==> src/rtl/uart_frame_parser_if.sv <==
// rtl/uart_frame_parser_if.sv - byte-in / frame-out bus of the UART command-frame parser
interface uart_frame_parser_if #(
    parameter int PAYLOAD_LEN = 11,
    parameter int CH_NUM      = 4
);
    logic                     rx_valid;
    logic [7:0]               rx_data;
    logic                     frame_valid;
    logic [7:0]               frame_func;
    logic [8*PAYLOAD_LEN-1:0] frame_payload;
    logic [CH_NUM-1:0]        ch_wr;
    logic                     frame_err;
    logic                     timeout_err;
    logic [15:0]              good_cnt;
    logic [15:0]              err_cnt;
    logic                     busy;

    // Byte source and register-bank side
    modport master (
        output rx_valid, rx_data,
        input  frame_valid, frame_func, frame_payload, ch_wr,
        input  frame_err, timeout_err, good_cnt, err_cnt, busy
    );

    // Parser side
    modport slave (
        input  rx_valid, rx_data,
        output frame_valid, frame_func, frame_payload, ch_wr,
        output frame_err, timeout_err, good_cnt, err_cnt, busy
    );
endinterface

==> src/rtl/uart_frame_parser.sv <==
// rtl/uart_frame_parser.sv - HEAD/payload/checksum/TAIL frame decoder with timeout and counters
module uart_frame_parser #(
    parameter int          PAYLOAD_LEN = 11,
    parameter int          CH_NUM      = 4,
    parameter logic [7:0]  HEAD_BYTE   = 8'h55,
    parameter logic [7:0]  TAIL_BYTE   = 8'hAA,
    parameter int          TIMEOUT_CYC = 50000
) (
    input  logic                 sys_clk,
    input  logic                 sys_rst,
    uart_frame_parser_if.slave   bus
);
    localparam int IW = $clog2(PAYLOAD_LEN);
    localparam int TW = $clog2(TIMEOUT_CYC);

    localparam logic [1:0] IDLE    = 2'd0;
    localparam logic [1:0] PAYLOAD = 2'd1;
    localparam logic [1:0] CSUM    = 2'd2;
    localparam logic [1:0] TAIL    = 2'd3;

    logic [1:0]    state;
    logic [IW-1:0] idx;
    logic [7:0]    sum;
    logic          csum_ok;
    logic          ch_ok;
    logic [TW-1:0] timer;
    logic [7:0]    shadow [PAYLOAD_LEN];
    logic          expire;
    logic          good_tail;

    // A byte arriving on the expiry cycle takes priority over the timeout
    assign expire    = (state != IDLE) && !bus.rx_valid && (timer == TW'(TIMEOUT_CYC - 1));
    assign good_tail = (bus.rx_data == TAIL_BYTE) && csum_ok && ch_ok;
    assign bus.busy  = (state != IDLE);

    // Frame FSM, shadow buffer, running checksum and inter-byte timer
    always_ff @(posedge sys_clk) begin
        if (sys_rst) begin
            state   <= IDLE;
            idx     <= '0;
            sum     <= '0;
            csum_ok <= 1'b0;
            ch_ok   <= 1'b0;
            timer   <= '0;
            for (int i = 0; i < PAYLOAD_LEN; i++) shadow[i] <= '0;
        end else begin
            if (bus.rx_valid || state == IDLE) timer <= '0;
            else                               timer <= timer + 1'b1;

            if (expire) begin
                state <= IDLE;
            end else if (bus.rx_valid) begin
                case (state)
                    IDLE: begin
                        if (bus.rx_data == HEAD_BYTE) begin
                            state <= PAYLOAD;
                            idx   <= '0;
                            sum   <= '0;
                        end
                    end
                    PAYLOAD: begin
                        shadow[idx] <= bus.rx_data;
                        sum         <= sum + bus.rx_data;
                        idx         <= idx + 1'b1;
                        if (idx == IW'(PAYLOAD_LEN - 1)) state <= CSUM;
                    end
                    CSUM: begin
                        csum_ok <= (bus.rx_data == sum);
                        ch_ok   <= (shadow[1] != 8'd0) && (shadow[1] <= 8'(CH_NUM));
                        state   <= TAIL;
                    end
                    default: begin
                        // Tail byte is never reconsidered as a new HEAD
                        state <= IDLE;
                    end
                endcase
            end
        end
    end

    // Result publication: pulses, held frame contents and event counters
    always_ff @(posedge sys_clk) begin
        if (sys_rst) begin
            bus.frame_valid   <= 1'b0;
            bus.frame_err     <= 1'b0;
            bus.timeout_err   <= 1'b0;
            bus.ch_wr         <= '0;
            bus.frame_func    <= '0;
            bus.frame_payload <= '0;
            bus.good_cnt      <= '0;
            bus.err_cnt       <= '0;
        end else begin
            bus.frame_valid <= 1'b0;
            bus.frame_err   <= 1'b0;
            bus.timeout_err <= 1'b0;
            bus.ch_wr       <= '0;
            if (expire) begin
                bus.timeout_err <= 1'b1;
                bus.err_cnt     <= bus.err_cnt + 16'd1;
            end else if (bus.rx_valid && state == TAIL) begin
                if (good_tail) begin
                    bus.frame_valid <= 1'b1;
                    bus.frame_func  <= shadow[0];
                    for (int i = 0; i < PAYLOAD_LEN; i++)
                        bus.frame_payload[8*(PAYLOAD_LEN-i)-1 -: 8] <= shadow[i];
                    for (int c = 0; c < CH_NUM; c++)
                        bus.ch_wr[c] <= (shadow[1] == 8'(c + 1));
                    bus.good_cnt <= bus.good_cnt + 16'd1;
                end else begin
                    bus.frame_err <= 1'b1;
                    bus.err_cnt   <= bus.err_cnt + 16'd1;
                end
            end
        end
    end
endmodule

==> src/flat_wrapper.sv <==
// flat-port wrapper written by rule: the top's interface ports become plain ports
module uart_frame_parser_flat 
#(
    parameter int          PAYLOAD_LEN = 11,
    parameter int          CH_NUM      = 4,
    parameter logic [7:0]  HEAD_BYTE   = 8'h55,
    parameter logic [7:0]  TAIL_BYTE   = 8'hAA,
    parameter int          TIMEOUT_CYC = 50000
)
  (sys_clk, sys_rst, bus_rx_valid, bus_rx_data, bus_frame_valid, bus_frame_func, bus_frame_payload, bus_ch_wr, bus_frame_err, bus_timeout_err, bus_good_cnt, bus_err_cnt, bus_busy);
  uart_frame_parser_if #(.PAYLOAD_LEN(PAYLOAD_LEN), .CH_NUM(CH_NUM)) bus_i ();
  input  logic sys_clk;
  input  logic sys_rst;
  input wire logic [$bits(bus_i.rx_valid)-1:0] bus_rx_valid;
  input wire logic [$bits(bus_i.rx_data)-1:0] bus_rx_data;
  output wire logic [$bits(bus_i.frame_valid)-1:0] bus_frame_valid;
  output wire logic [$bits(bus_i.frame_func)-1:0] bus_frame_func;
  output wire logic [$bits(bus_i.frame_payload)-1:0] bus_frame_payload;
  output wire logic [$bits(bus_i.ch_wr)-1:0] bus_ch_wr;
  output wire logic [$bits(bus_i.frame_err)-1:0] bus_frame_err;
  output wire logic [$bits(bus_i.timeout_err)-1:0] bus_timeout_err;
  output wire logic [$bits(bus_i.good_cnt)-1:0] bus_good_cnt;
  output wire logic [$bits(bus_i.err_cnt)-1:0] bus_err_cnt;
  output wire logic [$bits(bus_i.busy)-1:0] bus_busy;
  assign bus_i.rx_valid = bus_rx_valid;
  assign bus_i.rx_data = bus_rx_data;
  assign bus_frame_valid = bus_i.frame_valid;
  assign bus_frame_func = bus_i.frame_func;
  assign bus_frame_payload = bus_i.frame_payload;
  assign bus_ch_wr = bus_i.ch_wr;
  assign bus_frame_err = bus_i.frame_err;
  assign bus_timeout_err = bus_i.timeout_err;
  assign bus_good_cnt = bus_i.good_cnt;
  assign bus_err_cnt = bus_i.err_cnt;
  assign bus_busy = bus_i.busy;
  uart_frame_parser #(.PAYLOAD_LEN(PAYLOAD_LEN), .CH_NUM(CH_NUM), .HEAD_BYTE(HEAD_BYTE), .TAIL_BYTE(TAIL_BYTE), .TIMEOUT_CYC(TIMEOUT_CYC)) u_core (.sys_clk(sys_clk), .sys_rst(sys_rst), .bus(bus_i));
endmodule
==> config.mk <==
export PLATFORM = ihp-sg13g2
export DESIGN_NAME = uart_frame_parser_flat
export DESIGN_NICKNAME = d
export VERILOG_FILES = /design/src/rtl/uart_frame_parser_if.sv /design/src/rtl/uart_frame_parser.sv /design/src/flat_wrapper.sv
export SDC_FILE = /design/constraint.sdc
export NUM_CORES = 1
export LEC_CHECK = 0
export BUFFER_PORTS_ARGS = -buffer_cell sg13g2_buf_2
export CAP_MARGIN = 15
export CORE_MARGIN = 18
export CORE_UTILIZATION = 58
export CTS_CLUSTER_SIZE = 4
export DETAILED_ROUTE_END_ITERATION = 8
export PLACE_DENSITY = 0.82
export SYNTH_ARGS = -nofsm -noshare
export SYNTH_HDL_FRONTEND = slang
export SYNTH_SLANG_ARGS = --single-unit
==> constraint.sdc <==
create_clock -name sys_clk -period 2.3 [get_ports sys_clk]
set_input_delay 0.46 -clock sys_clk [delete_from_list [all_inputs] [get_ports sys_clk]]
set_output_delay 0.46 -clock sys_clk [all_outputs]
set_load 0.005 [all_outputs]
==> impl_metrics.csv, run 1 <==
group,metric,value,unit
outcome,outcome,"finished, violations left",
outcome,violations,"fanout limit",
synth,synth_ff_type,"dfrbpq_1",
synth,ys_seq_area_share,58.8,%
die,core_area,34800,µm²
timing,maxSlewHeadroom,79.7,%
die,dieArea,50300,µm²
timing,finalMaxSlewViolations,0,
clock_tree,clk_latency,390,ps
synth,yosys_warnings,1,
clock_tree,clock_sinks,247,
timing,post-route-period-util,80.1,%
timing,fin_tns_setup,0,ps
setup_path,cp_cell_sequence,"buf_2 > nand2b_1 > nor4_2 > and4_1 > nand4_1 > nor4_2 > nand4_1 > xor2_1 > nor2_2",
synth,synth.most_common_cell,"nand2_1",
power_and_ir_drop,p_leak,676,nW
setup_path,criticalPathCategory,"input port to flip-flop",
die,die_x,224,µm
setup_path,max_stage_delay,290,ps
setup_path,required,2560,ps
detailed_routing,first_iter_violations,556,
detailed_routing,wl,40900,µm
timing,rsz0062_at_grt,"no",
clock_tree,cts_buffers,79,
global_routing,grt_pass1_vias,9500,
timing,period_needed,1840,ps
synth,synth_top_area_cell,"dfrbpq_1",
setup_path,cp.arrival,2100,ps
global_routing,grt_use_total,10.8,%
place,placed_cells,1593,
synth,syn_area_per_cell,17.4,µm²
place,portBuffers,146,
power_and_ir_drop,fin_total_pwr,12.8,mW
clock_tree,htreeDepth,4,
die,tap_cells,0,
place,pre_cts_ws,126,ps
clock_tree,post_cts_resized,0,
synth,synth_common_cells,"250 x nand2_1, 247 x dfrbpq_1, 110 x a21oi_1",
setup_path,critical-path-top-delay-family,"simple AND/OR/NAND/NOR gates",
power_and_ir_drop,peakVddDrop,20.7,mV
place,dp_hpwl,30000,µm
detailed_routing,vias,9261,
finish,nets,1685,
die,core.rowCount,49,
timing,fin_skew,7.97,ps
detailed_routing,drt.antenna.violating_nets,0,
clock_tree,clockBufferDepth,3,
timing,worst_pin_slew,509,ps
place,placed_area,23700,µm²
die,io_pins,147,
run,maxCapViolations,0,
finish,area_delta_synth_final,33.0,%
global_routing,grt_first_pass_wirelength,64700,µm
timing,hold_slack,273,ps
min_path,hold_class,"input port to flip-flop",
finish,final_area,27400,µm²
timing,hold_violations,0,
finish,drive_gt1_share,14.6,%
synth,ys_ff_latch,247,
detailed_routing,first_pass_iters,4,
detailed_routing,routedWlPerCell,24.4,µm
global_routing,grt_start_max_net_pins,17,
finish,final_cells,1675,
timing,setup_viol,0,
finish,fin_util,78.7,%
synth,synth_area_leaders,"dfrbpq_1 59%, nand2_1 8.8%, a21oi_1 4.9%",
timing,drv_fanout,1,
synth,synth.top_cell.area_share,58.8,%
global_routing,overflow,0,
setup_path,path_buf_inv,1,
setup_path,setup.worst_path.end_class,"flip-flop",
synth,synth_area,20600,µm²
synth,synth_cell_type_count,35,
setup_path,cp_slowest_cell,"and4_1",
detailed_routing,drcViolationCount,0,
clock_tree,cts_hold_buf,0,
power_and_ir_drop,power_density,468,nW/µm²
clock_tree,cts_tree,"built",
timing,max_freq,543,MHz
die,initial_core_util,59.2,%
setup_path,crit_fanout,5,
global_routing,antenna_found_initial,0,
synth,synthCells,1185,
place,gp_congestion,0.532,
die,dieHeight,224,µm
clock_tree,post-cts-setup-buffer-count,0,
clock_tree,ctsRootBufferMaster,"buf_8",
detailed_routing,via_per_inst,5.53,
setup_path,startpoint_type,"input port",
finish,diodes,0,
clock_tree,clk_pin_slew,20,ps
timing,fin_ws,458,ps
registers in the layout (all words and copies together), names as in the netlist, 2 cells and up:
name                 cells
bus_frame_payload       80
u_core.sum               8
u_core.bus.ch_wr         4
u_core.idx               4
u_core.bus.err_cnt      16
u_core.shadow           88
bus_frame_func           8
u_core.bus.good_cnt     16
u_core.state             2
u_core.timer            16
logic make-up after synthesis:
family                 after synthesis  share of synthesized area, %
XOR/XNOR                            56                          3.95
buffers and inverters              126                          4.87
other                                1                        0.0353
AO/OA/AOI/OAI                      218                          9.85
multiplexers                         3                         0.265
AND/OR/NAND/NOR                    534                          22.2
flip-flops                         247                          58.8
cell type report:
class / instances / area, µm²
clock buffer: 81 / 3650
clock inverter: 1 / 5.44
fill: 1335 / 7390
inverter: 25 / 138
multi-input combinational: 811 / 7470
sequential: 247 / 12100
tie: 247 / 1790
timing repair buffer: 263 / 2210
tightest hold or removal path, stage by stage:
cell and delay [ps]:
buf_2 80, nand2_1 40, o21ai_1 40
metal layers:
| layer | routed length, µm | track usage (%) |
|---|---|---|
| Metal2 | 23500 | 29.3 |
| Metal3 | 16300 | 15.4 |
| Metal5 | 0 | 0 |
| Metal4 | 1050 | 0.0346 |
report_power, final:
part | internal, mW | total, mW | switching (mW)
Combinational | 0.0491 | 0.174 | 0.124
Sequential | 5.83 | 5.84 | 0.00271
Clock | 5.06 | 6.79 | 1.73
Total | 10.9 | 12.8 | 1.86
layout by cell type, fill, tap and decap left out, types with 8 or more instances in the layout:
cell type,n
buf_16,80
inv_1,25
nand4_1,17
buf_2,152
dfrbpq_1,247
xnor2_1,34
nand3b_1,48
nor3_1,18
nand2b_1,56
and2_1,8
nand2_1,250
nand3_1,23
a21oi_1,110
xor2_1,22
tiehi,247
nor2_1,77
o21ai_1,92
buf_1,107
path summary, 6_finish.rpt:
kind | startpoint | endpoint | slack (ps) | depth (start not counted)
setup / recovery | bus_rx_data[2] | u_core.bus.good_cnt[14]$_SDFFE_PP0P_ | 460 | 9
hold reg to reg | u_core.shadow[8][0]$_SDFFCE_PN0P_ | bus_frame_payload[16]$_SDFFE_PP0P_ | 290 | 2
setup reg to reg | u_core.state[0]$_SDFFE_PP0P_ | u_core.bus.good_cnt[14]$_SDFFE_PP0P_ | 470 | 8
hold / removal | bus_rx_data[7] | u_core.shadow[8][7]$_SDFFCE_PN0P_ | 270 | 3
Power figures use the tool's default switching activity.
==> run 2, diff against run 1 <==
- clock period: 2.3 -> 1.7 ns (I/O delays scaled with it)
==> impl_metrics.csv, run 2 (same netlist as run 1, synthesis figures left out) <==
group,metric,value,unit
die,core.rowCount,49,
detailed_routing,wl,43400,µm
finish,top_register,"u_core.shadow",
finish,fillCellCount,1250,
die,core_area,34800,µm²
place,placed_cells,1649,
clock_tree,cts_buffers,79,
outcome,violations,"fanout limit",
global_routing,grt_start_max_net_pins,17,
min_path,hold_class,"input port to flip-flop",
finish,drive_gt1_share,16.2,%
timing,maxSlewHeadroom,89.8,%
power_and_ir_drop,fin_total_pwr,17.4,mW
clock_tree,htreeDepth,4,
place,dp_hpwl,30600,µm
timing,drv_fanout,1,
setup_path,path_depth,8,
global_routing,grt_use_total,11.3,%
timing,fin_ws,46.3,ps
finish,final_common_cell,"nand2_1",
global_routing,antenna_found_initial,0,
finish,diodes,0,
setup_path,criticalPathCategory,"flip-flop to flip-flop",
setup_path,required,1960,ps
clock_tree,clk_pin_slew,20,ps
timing,worst_pin_slew,257,ps
detailed_routing,via_per_inst,5.62,
clock_tree,clock_sinks,247,
setup_path,max_stage_delay,260,ps
power_and_ir_drop,power_density,618,nW/µm²
setup_path,setup.worst_path.end_class,"flip-flop",
clock_tree,clockBufferDepth,3,
detailed_routing,vias,9760,
finish,fin_util,80.8,%
detailed_routing,routedWlPerCell,25.0,µm
finish,nets,1748,
detailed_routing,wl_metal4,2120,µm
setup_path,cp_slowest_cell,"dfrbpq_1",
die,initial_core_util,59.2,%
outcome,outcome,"finished, violations left",
finish,largest_register_ffs,88,
die,die_x,224,µm
detailed_routing,drcViolationCount,0,
detailed_routing,first_iter_violations,556,
clock_tree,clk_latency,380,ps
clock_tree,cts_tree,"built",
detailed_routing,routed-wl-metal3,16700,µm
setup_path,worstRegToRegCells,8,
detailed_routing,drt-metal2-wl,24500,µm
setup_path,critical-path-top-delay-family,"compound AO/OA/AOI/OAI gates",
timing,finalMaxSlewViolations,0,
power_and_ir_drop,p_leak,654,nW
timing,fin_skew,4.48,ps
finish,final_cell_mix,"250 x nand2_1, 247 x dfrbpq_1, 247 x tiehi",
timing,post-route-period-util,97.3,%
run,maxCapViolations,0,
timing,setup_viol,0,
timing,max_freq,605,MHz
setup_path,cpMostUsedCell,"o21ai_1",
die,tap_cells,0,
detailed_routing,first_pass_iters,5,
finish,area_delta_synth_final,36.6,%
global_routing,grt_first_pass_wirelength,67600,µm
timing,period_needed,1650,ps
die,dieArea,50300,µm²
timing,hold_violations,0,
place,portBuffers,146,
detailed_routing,drt.antenna.violating_nets,0,
global_routing,grt_pass1_vias,9853,
detailed_routing,top_layer_used,"Metal5",
setup_path,cp_cell_sequence,"a22oi_1 > o21ai_1 > nand2_1 > a221oi_1 > nor3_1 > xnor2_1 > o21ai_1 > a21o_1",
power_and_ir_drop,peakVddDrop,15.5,mV
die,io_pins,147,
place,pre_cts_ws,-223,ps
setup_path,cp.arrival,1920,ps
setup_path,crit_fanout,7,
finish,final_cells,1738,
die,dieHeight,224,µm
clock_tree,ctsRootBufferMaster,"buf_8",
setup_path,startpoint_type,"flip-flop",
global_routing,overflow,0,
setup_path,path_buf_inv,0,
place,gp_congestion,0.534,
min_path,hold_depth,3,
-- run 2: timing repair --
action	in CTS	in global routing
gates resized for setup	0	2
hold buffers	0	0
setup buffers	0	7
setup endpoints to repair	0	10
-- run 2: worst register-to-register path, delay by kind of cell (launching register included) --
family,cells,stage delay [ps]
flops,1,260
xor+xnor,1,150
compound gates,5,840
simple gates,2,290
-- run 2: through the flow --
step / cell area [µm²] / setup TNS, ps / hold slack [ps]
after global routing: 28100 / -122 / 163
after CTS: 28000 / 0 / 170
after detailed placement: 24400 / -1430 / 282
after floorplan: 22400 / -26.3 / 260
after global placement: 24400 / -388 / 276
final: 28100 / 0 / 193
-- run 2: final timing paths --
kind	startpoint	end	slack (ps)
max	u_core.sum[1]$_SDFFE_PP0P_	u_core.sum[6]$_SDFFE_PP0P_	50
min	bus_rx_data[5]	u_core.shadow[8][5]$_SDFFCE_PN0P_	190
max reg2reg	u_core.sum[1]$_SDFFE_PP0P_	u_core.sum[6]$_SDFFE_PP0P_	50
min reg2reg	u_core.shadow[8][2]$_SDFFCE_PN0P_	bus_frame_payload[18]$_SDFFE_PP0P_	290
-- run 2: power by group --
part | total (mW) | internal, mW | switching, mW
Combinational | 0.249 | 0.0730 | 0.176
Clock | 9.23 | 6.85 | 2.38
Sequential | 7.90 | 7.89 | 0.00411
Total | 17.4 | 14.8 | 2.56
-- run 2: layout make-up --
| type | count | area (µm²) | share of cell area, % |
|---|---|---|---|
| repair buffers | 326 | 2940 | 10.5 |
| multi-input cells | 811 | 7470 | 26.6 |
| tie cells | 247 | 1790 | 6.38 |
| flip-flops and latches | 247 | 12100 | 43.1 |
| clock buffers | 81 | 3650 | 13.0 |
| inverters | 25 | 142 | 0.504 |
| clock inverters | 1 | 5.44 | 0.0194 |
-- run 2: metal layers --
metal	vias to the layer above	GRT usage (%)
Metal3	337	15.8
Metal5	-	0
Metal4	8	0.580
Metal2	4425	30.4
Metal1	4990	-
